===== src/rtl/apb_ctrl_pkg.sv =====
// Shared types for the APB requester/master path: FSM states, bus widths and
// the response record returned to a requester.
package apb_ctrl_pkg;

    localparam int APB_AW = 32;
    localparam int APB_DW = 32;

    typedef enum logic [1:0] {
        IDLE,
        SETUP,
        ACCESS
    } apb_mst_state_t;

    typedef struct packed {
        logic [APB_DW-1:0] rdata;
        logic              err;
    } apb_rsp_t;

endpackage


===== src/rtl/rr_arbiter.sv =====
// Round-robin arbiter: one-hot grant, priority starting just after the last
// accepted winner. Requester 0 leads after reset.
module rr_arbiter #(
    parameter int N = 2
) (
    input  logic         pclk,
    input  logic         presetn,
    input  logic [N-1:0] req,
    input  logic         advance,
    output logic [N-1:0] grant
);

    localparam int IW = (N > 1) ? $clog2(N) : 1;

    logic [IW-1:0] last;
    logic [IW-1:0] win;
    logic [IW-1:0] idx;
    logic          found;

    always_comb begin
        grant = '0;
        win   = '0;
        idx   = '0;
        found = 1'b0;
        for (int k = 1; k <= N; k++) begin
            idx = IW'((int'(last) + k) % N);
            if (!found && req[idx]) begin
                found      = 1'b1;
                grant[idx] = 1'b1;
                win        = idx;
            end
        end
    end

    // Pointer parked on N-1 so the first scan after reset starts at 0.
    always_ff @(posedge pclk or negedge presetn) begin
        if (!presetn)
            last <= IW'(N - 1);
        else if (advance && found)
            last <= win;
    end

endmodule


===== src/rtl/apb_rr_master.sv =====
// APB master sequencer fronted by a round-robin arbiter over NREQ requesters;
// drives SETUP/ACCESS, returns data/error and aborts on pready timeout.
module apb_rr_master
    import apb_ctrl_pkg::*;
#(
    parameter int NREQ    = 2,
    parameter int TIMEOUT = 16
) (
    input  logic                   pclk,
    input  logic                   presetn,
    input  logic [NREQ-1:0]        req_valid,
    input  logic [NREQ-1:0]        req_write,
    input  logic [NREQ*APB_AW-1:0] req_addr,
    input  logic [NREQ*APB_DW-1:0] req_wdata,
    output logic [NREQ-1:0]        req_ready,
    output logic [NREQ-1:0]        rsp_valid,
    output logic [APB_DW-1:0]      rsp_rdata,
    output logic                   rsp_err,
    output logic                   psel,
    output logic                   penable,
    output logic                   pwrite,
    output logic [APB_AW-1:0]      paddr,
    output logic [APB_DW-1:0]      pwdata,
    input  logic [APB_DW-1:0]      prdata,
    input  logic                   pready,
    input  logic                   pslverr
);

    localparam int CW = $clog2(TIMEOUT);

    apb_mst_state_t    state;
    apb_rsp_t          rsp_q;
    logic [NREQ-1:0]   grant;
    logic [NREQ-1:0]   gnt_q;
    logic [CW-1:0]     wcnt;
    logic              accept;
    logic              sel_write;
    logic [APB_AW-1:0] sel_addr;
    logic [APB_DW-1:0] sel_wdata;

    assign accept    = (state == IDLE) && (|req_valid);
    assign req_ready = (state == IDLE) ? grant : '0;
    assign rsp_rdata = rsp_q.rdata;
    assign rsp_err   = rsp_q.err;

    rr_arbiter #(.N(NREQ)) u_arb (
        .pclk    (pclk),
        .presetn (presetn),
        .req     (req_valid),
        .advance (accept),
        .grant   (grant)
    );

    always_comb begin
        sel_write = 1'b0;
        sel_addr  = '0;
        sel_wdata = '0;
        for (int i = 0; i < NREQ; i++) begin
            if (grant[i]) begin
                sel_write = req_write[i];
                sel_addr  = req_addr[APB_AW*i +: APB_AW];
                sel_wdata = req_wdata[APB_DW*i +: APB_DW];
            end
        end
    end

    always_ff @(posedge pclk or negedge presetn) begin
        if (!presetn) begin
            state     <= IDLE;
            psel      <= 1'b0;
            penable   <= 1'b0;
            pwrite    <= 1'b0;
            paddr     <= '0;
            pwdata    <= '0;
            gnt_q     <= '0;
            wcnt      <= '0;
            rsp_valid <= '0;
            rsp_q     <= '0;
        end else begin
            rsp_valid <= '0;
            case (state)
                IDLE: begin
                    if (accept) begin
                        state  <= SETUP;
                        psel   <= 1'b1;
                        pwrite <= sel_write;
                        paddr  <= sel_addr;
                        pwdata <= sel_wdata;
                        gnt_q  <= grant;
                        wcnt   <= '0;
                    end
                end
                SETUP: begin
                    state   <= ACCESS;
                    penable <= 1'b1;
                end
                ACCESS: begin
                    // pready is checked first so a response in the last
                    // allowed cycle completes normally.
                    if (pready) begin
                        state       <= IDLE;
                        psel        <= 1'b0;
                        penable     <= 1'b0;
                        rsp_valid   <= gnt_q;
                        rsp_q.rdata <= pwrite ? '0 : prdata;
                        rsp_q.err   <= pslverr;
                    end else if (wcnt == CW'(TIMEOUT - 1)) begin
                        state       <= IDLE;
                        psel        <= 1'b0;
                        penable     <= 1'b0;
                        rsp_valid   <= gnt_q;
                        rsp_q.rdata <= '0;
                        rsp_q.err   <= 1'b1;
                    end else begin
                        wcnt <= wcnt + 1'b1;
                    end
                end
                default: state <= IDLE;
            endcase
        end
    end

endmodule


===== config.mk =====
export PLATFORM = asap7
export DESIGN_NAME = apb_rr_master
export DESIGN_NICKNAME = d
export VERILOG_FILES = /design/src/rtl/apb_ctrl_pkg.sv /design/src/rtl/rr_arbiter.sv /design/src/rtl/apb_rr_master.sv
export SDC_FILE = /design/constraint.sdc
export NUM_CORES = 1
export LEC_CHECK = 0
export BUFFER_PORTS_ARGS = -buffer_cell BUFx4_ASAP7_75t_R
export CAP_MARGIN = 20
export CORE_UTILIZATION = 48
export CORNER = TC
export CTS_CLUSTER_SIZE = 16
export DETAILED_ROUTE_END_ITERATION = 8
export GPL_ROUTABILITY_DRIVEN = 0
export GPL_TIMING_DRIVEN = 0
export PLACE_DENSITY = 0.82
export SYNTH_ARGS = -nofsm -noshare
export SYNTH_HDL_FRONTEND = slang
export SYNTH_SLANG_ARGS = --single-unit

===== constraint.sdc =====
# times in ps, capacitances in fF
create_clock -name pclk -period 320 [get_ports pclk]
set_input_delay 16 -clock pclk [delete_from_list [all_inputs] [get_ports pclk]]
set_output_delay 16 -clock pclk [all_outputs]
set_load 5 [all_outputs]

Yosys cells after proc, flatten, opt, wreduce, memory -nomap -nowiden
Cells that the tools add are included.
{ "classes": {"addsub": 3, "mul": 0, "div_mod_pow": 0, "magnitude_cmp": 4, "n_eq_ne": 7, "shifts": 0, "n_mux": 40, "bitwise": 1, "reduce_logical": 17} }
{ "op_table": {"columns": ["op", "n"], "rows": [
  ["32-bit 2-to-1 mux", 5],
  ["33-bit 2-to-1 mux", 2],
  ["2-bit 2-to-1 mux", 9],
  ["1-bit 2-to-1 mux", 15],
  ["4-bit 2-to-1 mux", 3],
  ["4-bit one-hot mux with 2 select lines", 1],
  ["2-bit AND reduction", 4],
  ["2-bit one-hot mux with 3 select lines", 1],
  ["2-bit nonzero test", 3],
  ["1-bit logical AND", 5],
  ["4-bit by 1-bit adder with 4-bit output (second input constant)", 1],
  ["4-bit == test (second input constant)", 1],
  ["1-bit by 2-bit < comparator with 1-bit output (second input constant)", 2],
  ["2-bit inequality test (second input constant)", 2],
  ["1-bit one-hot mux with 2 select lines", 2],
  ["4-bit AND reduction", 1],
  ["3-bit inequality test (second input constant)", 1],
  ["3-bit AND reduction", 1],
  ["1-bit adder (second input constant)", 2],
  ["1-bit demux with 1-bit select", 2],
  ["2-bit by 1-bit == test with 1-bit output (second input constant)", 1],
  ["2-bit == test (second input constant)", 1],
  ["1-bit greater-or-equal comparator (second input constant)", 2],
  ["2-bit zero test", 1],
  ["other kinds (4)", 4]
]} }
{ "totals": {"ff_bits": 111, "latchBits": 0, "mem_bits_rw": 0, "rom_bits": 0, "input_bits": 168, "output_inout_bits": 104, "wordCells": 84, "mem_count": 0} }

Depth between registers and ports, before layout
Gate-level depths: netlist of the first run.
{ "depth": {"word_depth": 10, "depth_mapped": 6, "ltp_nobuf": 5} }

Cells and area by module
Synthesis of the first run repeated with hierarchy kept, for this count alone.
{ "hier_totals": {"hier_cells": 498, "area_unflattened_um2": 75.772} }
{ "by_module_without_submodules": {"columns": ["module", "instances", "cells_each", "area_per_inst_um2", "seq_area_each_um2"], "rows": [
  ["apb_rr_master", 1, 490, 74.795, 41.699],
  ["rr_arbiter", 1, 8, 0.977, 0.379]
]} }

Worst setup path before layout of the first run
No wires, ideal clock.
{ "synth_timing": {"kind": "register to register", "startpoint": "reg state[1]", "endpoint": "reg paddr[0]", "setup_ps": 8.5, "arrival_time_ps": 240.8, "required_time_ps": 311.5, "slack_ps": 70.7, "stages_incl_launch_ff": 6, "path_buffers": 2, "synth_period_minus_slack_ps": 249.3, "cell_sequence": "DFFASRHQNx1 AND2x4 OA211x2 BUFx3 BUFx3 AO222x2"} }
{ "synth_via": {"elab_chain_cells": 3} }
{ "synth_rtl": {"columns": ["element", "line", "rtl"], "rows": [
  ["from (decl)", "apb_rr_master.sv:31", "apb_mst_state_t state;"],
  ["from (signal assigned)", "apb_rr_master.sv:69", "state <= IDLE;"],
  ["from (signal assigned)", "apb_rr_master.sv:84", "state <= SETUP;"],
  ["from (signal assigned)", "apb_rr_master.sv:94", "state <= ACCESS;"],
  ["2-bit zero test (*)", "apb_rr_master.sv:41, apb_rr_master.sv:81", null],
  ["1-bit logical AND", "apb_rr_master.sv:41", "assign accept = (state == IDLE) && (|req_valid);"],
  ["2-bit AND reduction (no line) (*)", null, null],
  ["to (signal assigned)", "apb_rr_master.sv:87", "paddr <= sel_addr;"],
  ["to (decl)", "apb_rr_master.sv:22", "output logic [APB_AW-1:0] paddr,"]
]} }
Mark *: on every way between the ends. The rest lies on a longest branch, timed or not.
A chain may end at the register's enable or synchronous reset.

Worst setup path in the final report of the first run
{ "layout_timing": {"startpoint": "reg state[1]", "endpoint": "reg pwdata[29]"} }
{ "layout_via": {"elab_chain_cells": 3} }
{ "layout_rtl": {"columns": ["element", "line", "rtl"], "rows": [
  ["2-bit zero test (*)", "apb_rr_master.sv:41, apb_rr_master.sv:81", null],
  ["1-bit logical AND", "apb_rr_master.sv:41", null],
  ["2-bit AND reduction (no line) (*)", null, null],
  ["to (signal assigned)", "apb_rr_master.sv:88", "pwdata <= sel_wdata;"],
  ["to (decl)", "apb_rr_master.sv:23", "output logic [APB_DW-1:0] pwdata,"]
]} }
Marked as above.

==> out/summary.txt, run 1 <==
Outcome: finished, final reports clean
Peak supply drop: 7.069 mV
Layout filler cell count: 405
Max Slew Vio Count: 0
Count of input and output buffers: 271
Adder-cell share of the synthesized area: 0
Most used cells in the layout excluding fill and tap cells: 346 x BUFx2, 280 x BUFx4, 114 x INVx1
Global route total overflow: 0
Register-to-register setup slack: 4 ps
Cts bufs inserted: 9
Final core utilization: 0.9168
Drt wl/cell: 2.591 µm
Clk slew on worst S/H paths: 31 ps
Gates resized, CTS repair: 0
Syn avg cell area: 0.1677 µm²
Number of instances on the worst hold path: 4
Switching part of the total: 0.4163
Leakage power total: 102.9 nW
Data required time at the worst endpoint: 384 ps
Pin count of the biggest net entering global routing: 112
Smallest setup slack after layout: 4.163 ps
Worst Skew: 5.326 ps
Xor and xnor fraction of the mapped netlist area: 0
Final routed DRC violation total: 0
Hold violation count in the final report: 0
Critical Path Source Type: flop
Hold wc startpoint: prdata[8]
Flip-flop and latch area: 42.08 µm²
Share of cells above drive strength 1: 0.6510
FF-to-FF path depth: 6
Worst setup path class: flop to flop
Row count: 44
Number of ports placed on the die boundary: 272
HPWL Detailed: 1612 µm
Number of antenna-violating nets in the routed design: 0
Yosys cell types: 24
Crit path time final: 315.8 ps
Fin area: 131.7 µm²
Number of instances in the synthesized netlist: 422
Fin cells: 1234
Cell type with the highest aggregate area in the netlist: DFFASRHQNx1
GR Util All Layers: 0.1506
Maximum operating frequency: 3166 MHz
Clock Power Share: 0.076
Setup repair after global routing missed its margin: no
Fraction of the mapped netlist area in compound gates: 0.2312
# Max-Cap Violations: 0
Total detailed-routing wirelength: 3197 µm
Number of antenna repair diodes: 0
Arrival @ worst endpoint: 380 ps
Detailed-route via count: 8654
Maximum buffer depth of the clock tree: 2
Placed instance count: 891
Horizontal die dimension: 14.14 µm
Clock tree from TritonCTS: built
Yosys Warn Count: 1
Dominant combinational cell family by area after synthesis: compound AO/OA/AOI/OAI gates
Clock sinks: 111
End of the worst hold path: rsp_rdata[8]
Number of failing setup endpoints in the final timing report: 0
First-pass detailed-route iteration total: 4
CORE AREA: 143.7 µm²
Number of vias per cell after detailed routing: 7.013
Basic-gate share of the synthesized area counting and, or, nand and nor cells: 0.06347
Category of the worst setup path capture point: flop
Area share of the largest cell type after synthesis: 0.5947
Synth top area cells: DFFASRHQNx1 59%, AO222x2 16%, INVx1 7.0%
Layout-stage area growth over the synthesis result: 86.19%
Root buffer cell: BUFx4
Total placed instance area: 105.8 µm²
Die extent in y: 14.14 µm
Normalized max-slew margin: 0.6385
Highest net fanout along the worst path: 13
Power density over cell area: 20100 nW/µm²
Global-route wire length before repair: 3719 µm
Sequential-to-total area share from yosys stat: 0.5947
Number of nets in the layout: 1310
Share of power burned in registers: 0.286
Share of the clock period used by the worst path: 0.9870
Proportion of power drawn by combinational gates: 0.638
Worst slack after detailed placement: 45.13 ps
DIE AREA: 200.0 µm²
Total area of multi-input combinational cells: 20.85 µm²
Cell internal pwr: 0.001545 W
Commonest non-fill, non-tap cell in the layout: BUFx2
Area of the mapped netlist: 70.76 µm²
Hold crit path type: input port to flop
Psw: 0.001102 W
DR iter-0 viols: 291
#FFs+latches synth: 111
Final total negative setup slack: 0 ps
Initial cell density of the core: 0.4924
Number of levels in the clock H-tree: 3
Worst-margin pin slew: 115.7 ps
Capture instance of the worst register-to-register path: pwdata[29]
Vias in the first global route: 7074
Clock insertion delay at the later pin of the skew report: 68 ps
Startpoint of the most critical register-to-register path: state[1]
==> power by group through the flow <==
stage          clock network (W)  registers [W]  logic (W)
2_1_floorplan                  0       0.000744   0.000910
3_3_place_gp                   0       0.000752    0.00137
3_5_place_dp                   0       0.000755    0.00138
4_1_cts                 0.000193       0.000743    0.00156
5_1_grt                 0.000207       0.000763    0.00172
6_report                0.000200       0.000757    0.00169
==> per-stage QoR <==
stage / hold WS, ps / total power [W]
floorplan: -10.67 / 0.001654
global placement: 52.78 / 0.002118
detailed placement: 54.85 / 0.002134
CTS: -19.56 / 0.002492
global route: -0.4489 / 0.002691
finish: 2.241 / 0.002648
==> flip-flops by register name, indices dropped and copies added, names as in the netlist <==
signal	count
psel	1
gnt_q	2
state	2
wcnt	4
rsp_valid	2
rsp_rdata	32
penable	1
pwdata	32
paddr	32
pwrite	1
rsp_err	1
u_arb.last	1
==> cell type report <==
cell class | count | share of cell area
timing repair buffer | 600 | 0.3971
sequential | 111 | 0.3194
multi-input combinational | 164 | 0.1583
inverter | 114 | 0.03785
tie | 111 | 0.03685
buffer | 31 | 0.02069
tap | 88 | 0.01948
clock buffer | 9 | 0.006972
clock inverter | 6 | 0.003431
==> synthesized netlist by cell type <==
| library cell | instances |
|---|---|
| OR3x1 | 2 |
| AND3x1 | 35 |
| OAI22x1 | 1 |
| AOI21x1 | 2 |
| AO222x2 | 65 |
| NAND2x1 | 2 |
| OR5x1 | 1 |
| INVx1 | 114 |
| OA21x2 | 3 |
| BUFx12f | 1 |
| BUFx2 | 24 |
| OA211x2 | 2 |
| NOR2x1 | 2 |
| BUFx3 | 4 |
| AO21x1 | 14 |
| OAI21x1 | 3 |
| DFFASRHQNx1 | 111 |
| AND2x2 | 6 |
| AND2x4 | 1 |
| TIEHIx1 | 1 |
| AO221x1 | 1 |
| BUFx6f | 3 |
| AND5x1 | 1 |
| AO21x2 | 23 |
==> layer usage <==
layer  GRT usage  wire length [µm]  vias to the layer above  part of all wire
M2        0.3104               781                     4360              0.24
M1             -                 -                     2807                 -
M6             0                 3                        0           0.00094
M4       0.07915               654                      187              0.20
M5       0.05633               193                        4             0.060
M7             0                 0                        -                 0
M3        0.2989              1563                     1296              0.49
==> how the worst max path moves through the flow <==
stage / start / end / cells after the start
global placement: state[1] / paddr[6] / 5
detailed placement: state[1] / paddr[15] / 5
CTS: state[0] / req_ready[1] / 4
global route: state[1] / req_ready[0] / 4
floorplan: state[1] / paddr[0] / 5
finish: state[1] / pwdata[29] / 6
==> logic make-up (layout without fill, tap and decap cells) <==
| logic type | after synthesis | count (layout) |
|---|---|---|
| and+or+nand+nor | 50 | 50 |
| other | 1 | 111 |
| DFF | 111 | 111 |
| buffers and inverters | 146 | 760 |
| AOI/OAI and AO/OA | 114 | 114 |
==> worst max-delay path: stages (launching register included) <==
cell	delay, ps
DFFASRHQNx1	81
AND2x4	33
OA211x2	56
BUFx3	40
BUFx3	33
AO222x2	44
BUFx2	21
==> timing repair <==
item | in CTS | in global routing
endpoints found under the setup margin | 1 | 1
hold buffers | 182 | 141
hold endpoints to repair | 102 | 140
setup buffers | 1 | 3
pin swaps | 0 | 0
(Power assumes the default switching activity.)
==> inputs of run 2 (changes only) <==
--- a/config.mk
+++ b/config.mk
@@ -7,13 +7,15 @@
 export LEC_CHECK = 0
 export BUFFER_PORTS_ARGS = -buffer_cell BUFx4_ASAP7_75t_R
 export CAP_MARGIN = 20
-export CORE_UTILIZATION = 48
+export CELL_PAD_IN_SITES_DETAIL_PLACEMENT = 1
+export CELL_PAD_IN_SITES_GLOBAL_PLACEMENT = 1
+export CORE_UTILIZATION = 37
 export CORNER = TC
 export CTS_CLUSTER_SIZE = 16
 export DETAILED_ROUTE_END_ITERATION = 8
 export GPL_ROUTABILITY_DRIVEN = 0
 export GPL_TIMING_DRIVEN = 0
-export PLACE_DENSITY = 0.82
+export PLACE_DENSITY_LB_ADDON = 0.1
 export SYNTH_ARGS = -nofsm -noshare
 export SYNTH_HDL_FRONTEND = slang
 export SYNTH_SLANG_ARGS = --single-unit
==> run 2 against run 1 <==
Cell count is 1.9% higher. Via count decreased by 2.3%. Wire length is 9.3% higher. Critical endpoint is now paddr[7]. Largest cell class unchanged. Combinational power about the same. Core utilization is 20 points lower. Clock power up 26%. Hold slack better by 0.43 ps. Setup slack better by 5.2 ps.
==> out/summary.txt, run 2 (same netlist as run 1, synthesis figures left out) <==
Commonest non-fill, non-tap cell in the layout: BUFx2 (unchanged)
Worst-margin pin slew: 131.4 ps (was 115.7 ps)
Clock tree from TritonCTS: built (unchanged)
Total detailed-routing wirelength: 3495 µm (was 3197 µm)
Fin cells: 1258 (was 1234)
Critical Path Start: state[1] (unchanged)
DR iter-0 viols: 255 (was 291)
Overall power after layout: 0.002705 W (was 0.002648 W)
Clk slew on worst S/H paths: 33 ps (was 31 ps)
Setup repair after global routing missed its margin: no (unchanged)
Final total negative setup slack: 0 ps (unchanged)
Global-route wire length before repair: 4053 µm (was 3719 µm)
Smallest setup slack after layout: 9.318 ps (was 4.163 ps)
Number of failing setup endpoints in the final timing report: 0 (unchanged)
HPWL Detailed: 1690 µm (was 1612 µm)
Number of levels in the clock H-tree: 3 (unchanged)
Vias in the first global route: 7395 (was 7074)
Hold violation count in the final report: 0 (unchanged)
Count of input and output buffers: 271 (unchanged)
Post-Route Hold Slack: 2.669 ps (was 2.241 ps)
Number of antenna-violating nets in the routed design: 0 (unchanged)
Layout filler cell count: 1563 (was 405)
Highest net fanout along the worst path: 13 (unchanged)
Register-to-register setup slack: 9 ps (was 4 ps)
DIE AREA: 250.5 µm² (was 200.0 µm²)
Layout-stage area growth over the synthesis result: 88.83% (was 86.19%)
Critical Path Source Type: flop (unchanged)
Clock sinks: 111 (unchanged)
FF-to-FF path depth: 6 (unchanged)
Worst setup path class: flop to flop (unchanged)
Worst slack after detailed placement: 46.72 ps (was 45.13 ps)
Power density over cell area: 20240 nW/µm² (was 20100 nW/µm²)
Die extent in y: 15.83 µm (was 14.14 µm)
Placed instance count: 903 (was 891)
Number of vias per cell after detailed routing: 6.720 (was 7.013)
First-pass detailed-route iteration total: 4 (unchanged)
Number of ports placed on the die boundary: 272 (unchanged)
Row count: 50 (was 44)
Leakage power total: 104.8 nW (was 102.9 nW)
Crit path time final: 310.7 ps (was 315.8 ps)
Detailed-route via count: 8454 (was 8654)
Horizontal die dimension: 15.83 µm (was 14.14 µm)
Category of the worst setup path capture point: flop (unchanged)
Worst setup path endpoint: paddr[7] (was pwdata[29])
Normalized max-slew margin: 0.5894 (was 0.6385)
Global route total overflow: 0 (unchanged)
Maximum buffer depth of the clock tree: 2 (unchanged)
Max Slew Vio Count: 0 (unchanged)
Initial cell density of the core: 0.3806 (was 0.4924)
Share of the clock period used by the worst path: 0.9709 (was 0.9870)
Maximum operating frequency: 3219 MHz (was 3166 MHz)
# Max-Cap Violations: 0 (unchanged)
Final routed DRC violation total: 0 (unchanged)
Drt wl/cell: 2.778 µm (was 2.591 µm)
Gates resized, CTS repair: 0 (unchanged)
Startpoint of the most critical register-to-register path: state[1] (unchanged)
Root buffer cell: BUFx4 (unchanged)
Number of antenna repair diodes: 0 (unchanged)
GR Util All Layers: 0.1314 (was 0.1506)
Share of cells above drive strength 1: 0.6546 (was 0.6510)
Capture instance of the worst register-to-register path: paddr[7] (was pwdata[29])
Most used cells in the layout excluding fill and tap cells: 357 x BUFx2, 280 x BUFx4, 114 x INVx1 (was 346 x BUFx2, 280 x BUFx4, 114 x INVx1)
Worst Skew: 5.384 ps (was 5.326 ps)
Peak supply drop: 5.991 mV (was 7.069 mV)
Arrival @ worst endpoint: 378 ps (was 380 ps)
Outcome: finished, final reports clean (unchanged)
Hold crit path type: input port to flop (unchanged)
CORE AREA: 185.9 µm² (was 143.7 µm²)
Number of nets in the layout: 1321 (was 1310)
Data required time at the worst endpoint: 387 ps (was 384 ps)
Pin count of the biggest net entering global routing: 112 (unchanged)
Clock insertion delay at the later pin of the skew report: 69 ps (was 68 ps)
Cts bufs inserted: 9 (unchanged)
-- run 2: changes by cell type in the layout (fill, tap and decap cells not counted), sizes merged --
cell  change
BUF      +15
INV       -3
-- run 2: critical path: stages (launching register included) --
cell         delay [ps]
DFFASRHQNx1          79
AND2x4               32
OA211x2              55
BUFx3                40
BUFx3                31
AO222x2              46
BUFx2                21
-- run 2: how the worst min path moves through the flow --
stage                        from       endpoint  slack [ps]  depth (start not counted)
floorplan                 presetn     u_arb.last         -11                          0
global placement     req_valid[1]     u_arb.last          52                          3
detailed placement  req_wdata[50]     pwdata[18]          54                          2
CTS                  req_addr[32]       paddr[0]         -21                          2
global route           prdata[10]  rsp_rdata[10]        -0.2                          4
finish                 prdata[10]  rsp_rdata[10]           3                          4
-- run 2: timing repair --
action                                  4_1_cts  5_1_grt
endpoints found under the hold margin       104      126
hold buffers                                186      148
endpoints found under the setup margin        1        1
setup buffers                                 2        2
cloned                                        0        0
-- run 2: metal layers --
layer | up-vias | wire [µm] | track usage
M7 | - | 0 | 0
M6 | 0 | 0 | 0
M5 | 2 | 201 | 0.05635
M4 | 190 | 468 | 0.05931
M3 | 863 | 1824 | 0.2777
M2 | 4569 | 999 | 0.2498
M1 | 2830 | - | -
-- run 2: area by class of cell --
class	instances	area [µm²]	area share
buffer	31	2.726	0.02041
clock buffer	13	1.735	0.01299
clock inverter	3	0.2333	0.001746
inverter	114	4.986	0.03732
multi-input combinational	164	20.85	0.1560
sequential	111	42.08	0.3149
tap	100	2.916	0.02182
tie	111	4.855	0.03634
timing repair buffer	611	53.23	0.3984
-- run 2: power breakdown --
| group | switching (W) | total, W | internal (W) | leakage [nW] |
|---|---|---|---|---|
| clock network | 0.000145 | 0.000252 | 0.000108 | 2.56 |
| registers | 0.0000875 | 0.000757 | 0.000669 | 18.6 |
| logic | 0.000878 | 0.00170 | 0.000817 | 83.7 |
-- run 2: stage by stage --
step	instance area, µm²	utilization
after floorplan	75.57	-
after global placement	106.1	0.5710
after detailed placement	106.1	0.5710
after CTS	121.8	0.6555
after global routing	133.6	0.7187
final	133.6	0.7187
==> inputs of run 3 (changes only) <==
--- a/config.mk
+++ b/config.mk
@@ -9,6 +9,7 @@
 export CAP_MARGIN = 20
 export CELL_PAD_IN_SITES_DETAIL_PLACEMENT = 1
 export CELL_PAD_IN_SITES_GLOBAL_PLACEMENT = 1
+export CORE_ASPECT_RATIO = 1.5
 export CORE_UTILIZATION = 37
 export CORNER = TC
 export CTS_CLUSTER_SIZE = 16
==> constraint.sdc (replaced) <==
# times in ps, capacitances in fF
create_clock -name pclk -period 350 [get_ports pclk]
set_input_delay 17.5 -clock pclk [delete_from_list [all_inputs] [get_ports pclk]]
set_output_delay 17.5 -clock pclk [all_outputs]
set_load 5 [all_outputs]
==> run 3 against run 2 <==
Combinational power fell by 9%. Cell count rose by 1.6%. Core utilization down 0.88 points. Die area is 0.47% higher. Critical path depth is 2 lower. Design area is essentially flat. Non-clock buffer count down 4. First-iteration DRC count down 21%. Wire length is 3.5% higher. Critical endpoint is now req_ready[1]. Largest cell class unchanged.
==> out/summary.txt, run 3 (same netlist as run 1, synthesis figures left out) <==
Root buffer cell: BUFx4 (unchanged)
Fin area: 133.5 µm² (was 133.6 µm²)
Data required time at the worst endpoint: 333 ps (was 387 ps)
Number of antenna repair diodes: 0 (unchanged)
Vias in the first global route: 7423 (was 7395)
Number of vias per cell after detailed routing: 6.703 (was 6.720)
Hold wc startpoint: prdata[15] (was prdata[10])
Number of nets in the layout: 1317 (was 1321)
Horizontal die dimension: 13.29 µm (was 15.83 µm)
Proportion of power drawn by combinational gates: 0.631 (was 0.627)
Psw: 0.001031 W (was 0.001111 W)
Initial cell density of the core: 0.3763 (was 0.3806)
Clk slew on worst S/H paths: 32 ps (was 33 ps)
Arrival @ worst endpoint: 316 ps (was 378 ps)
M3 WL: 1845 µm (was 1824 µm)
Gates resized, CTS repair: 0 (unchanged)
Total placed instance area: 106.8 µm² (was 106.1 µm²)
Clock tree from TritonCTS: built (unchanged)
Clock sinks: 111 (unchanged)
Maximum buffer depth of the clock tree: 2 (unchanged)
Highest cell delay on the worst timing path: 90 ps (was 79 ps)
Critical Path Start: state[1] (unchanged)
Drt wl/cell: 2.832 µm (was 2.778 µm)
Cell internal pwr: 0.001423 W (was 0.001594 W)
Share of the clock period used by the worst path: 0.9538
Highest net fanout along the worst path: 10 (was 13)
First-pass detailed-route iteration total: 4 (unchanged)
Outcome: finished, final reports clean (unchanged)
DR iter-0 viols: 201 (was 255)
Library cell contributing the largest single delay on the critical path: DFFASRHQNx1 (unchanged)
Commonest non-fill, non-tap cell in the layout: BUFx2 (unchanged)
Layout filler cell count: 1570 (was 1563)
Detailed-route via count: 8566 (was 8454)
Placed instance count: 927 (was 903)
Category of the worst setup path capture point: output port (was flop)
Routed length on M4: 484 µm (was 468 µm)
Number of buffer and inverter instances along the worst setup path: 2 (was 3)
Share of cells above drive strength 1: 0.6534 (was 0.6546)
CORE AREA: 188.0 µm² (was 185.9 µm²)
M2 layer wirelength in the final routing: 997 µm (was 999 µm)
Final total negative setup slack: 0 ps (unchanged)
Die extent in y: 18.94 µm (was 15.83 µm)
Pin count of the biggest net entering global routing: 112 (unchanged)
Peak supply drop: 9.867 mV (was 5.991 mV)
Fin cells: 1278 (was 1258)
Cell-by-cell trace of the critical path: AND2x4, OA211x2, BUFx2, BUFx4 (was AND2x4, OA211x2, BUFx3, BUFx3, AO222x2, BUFx2)
# Max-Cap Violations: 0 (unchanged)
Number of failing setup endpoints in the final timing report: 0 (unchanged)
Startpoint of the most critical register-to-register path: state[1] (unchanged)
Layout-stage area growth over the synthesis result: 88.67% (was 88.83%)
Switching part of the total: 0.4200 (was 0.4107)
Worst Skew: 4.727 ps (was 5.384 ps)
DIE AREA: 251.7 µm² (was 250.5 µm²)
Number of levels in the clock H-tree: 3 (unchanged)
Cts bufs inserted: 9 (unchanged)
Post-Route Hold Slack: 2.669 ps (about the same)
Clock insertion delay at the later pin of the skew report: 71 ps (was 69 ps)
Global route total overflow: 0 (unchanged)
Power density over cell area: 18380 nW/µm² (was 20240 nW/µm²)
Setup repair after global routing missed its margin: no (unchanged)
Total detailed-routing wirelength: 3619 µm (was 3495 µm)
Leakage power total: 103.6 nW (was 104.8 nW)
Count of input and output buffers: 271 (unchanged)
Global-route wire length before repair: 4207 µm (was 4053 µm)
Worst setup path class: flop to output port (was flop to flop)
Normalized max-slew margin: 0.6871 (was 0.5894)
Row count: 62 (was 50)
GR Util All Layers: 0.1337 (was 0.1314)
Critical Path Source Type: flop (unchanged)
Flip-flop and latch area: 42.08 µm² (unchanged)
Final core utilization: 0.7100 (was 0.7187)
Family with the most delay on the worst path: flip-flops (was compound AO/OA/AOI/OAI gates)
Total area of multi-input combinational cells: 20.85 µm² (unchanged)
Final routed DRC violation total: 0 (unchanged)
Hold violation count in the final report: 0 (unchanged)
Number of ports placed on the die boundary: 272 (unchanged)
Max Slew Vio Count: 0 (unchanged)
Maximum operating frequency: 2996 MHz
Most used cells in the layout excluding fill and tap cells: 359 x BUFx2, 280 x BUFx4, 114 x INVx1 (was 357 x BUFx2, 280 x BUFx4, 114 x INVx1)
Share of power burned in registers: 0.286 (was 0.280)
Number of antenna-violating nets in the routed design: 0 (unchanged)
HPWL Detailed: 1709 µm (was 1690 µm)
Hold crit path type: input port to flop (unchanged)
Worst-margin pin slew: 100.1 ps (was 131.4 ps)
Crit path time final: 333.8 ps
Clock Power Share: 0.084 (was 0.093)
-- run 3: power groups by stage --
| stage | sequential (W) | clock, W | combinational [W] |
|---|---|---|---|
| 2_1_floorplan | 0.000680 | 0 | 0.000832 |
| 3_3_place_gp | 0.000689 | 0 | 0.00125 |
| 3_5_place_dp | 0.000693 | 0 | 0.00126 |
| 4_1_cts | 0.000682 | 0.000198 | 0.00143 |
| 5_1_grt | 0.000706 | 0.000212 | 0.00158 |
| 6_report | 0.000701 | 0.000206 | 0.00155 |
-- run 3: worst paths after layout --
path                                  to  depth (start not counted)  slack, ps
min in group asynchronous   rsp_rdata[2]                          5          6
max                         req_ready[1]                          4         16
max reg2reg                     paddr[4]                          6         34
min                        rsp_rdata[15]                          4          3
min reg2reg                      rsp_err                          1         57
max in group asynchronous     u_arb.last                          6        246
-- run 3: layout make-up --
| class | count | share of cell area |
|---|---|---|
| Buffer | 32 | 0.02097 |
| Clock inverter | 4 | 0.002621 |
| Multi-Input combinational cell | 164 | 0.1562 |
| Sequential cell | 111 | 0.3152 |
| Timing Repair Buffer | 606 | 0.3947 |
| Tie cell | 111 | 0.03637 |
| Tap cell | 124 | 0.02709 |
| Inverter | 114 | 0.03735 |
| Clock buffer | 12 | 0.009502 |
-- run 3: what timing repair did --
action / CTS / global route
hold buffers: 189 / 144
hold endpoints to repair: 104 / 157
setup endpoints to repair: 0 / 0
setup buffers: 0 / 0
-- run 3: through the flow --
step / power [W] / setup WS (ps)
4_1_cts: 0.002311 / 21.85
3_3_place_gp: 0.001940 / 80.60
3_5_place_dp: 0.001957 / 75.36
6_report: 0.002454 / 16.17
5_1_grt: 0.002499 / 8.003
2_1_floorplan: 0.001512 / 100.7
-- run 3: per-layer routing --
layer,share of wire,vias up,global-route usage
M2,0.28,4569,0.2488
M7,0,-,0
M4,0.13,238,0.06680
M5,0.081,0,0.06358
M1,-,2822,-
M6,0,0,0
M3,0.51,937,0.2791
-- run 3: tightest hold or removal path, stage by stage --
cell	delay, ps
BUFx2	16
BUFx4	24
AND3x1	15
AO21x2	20
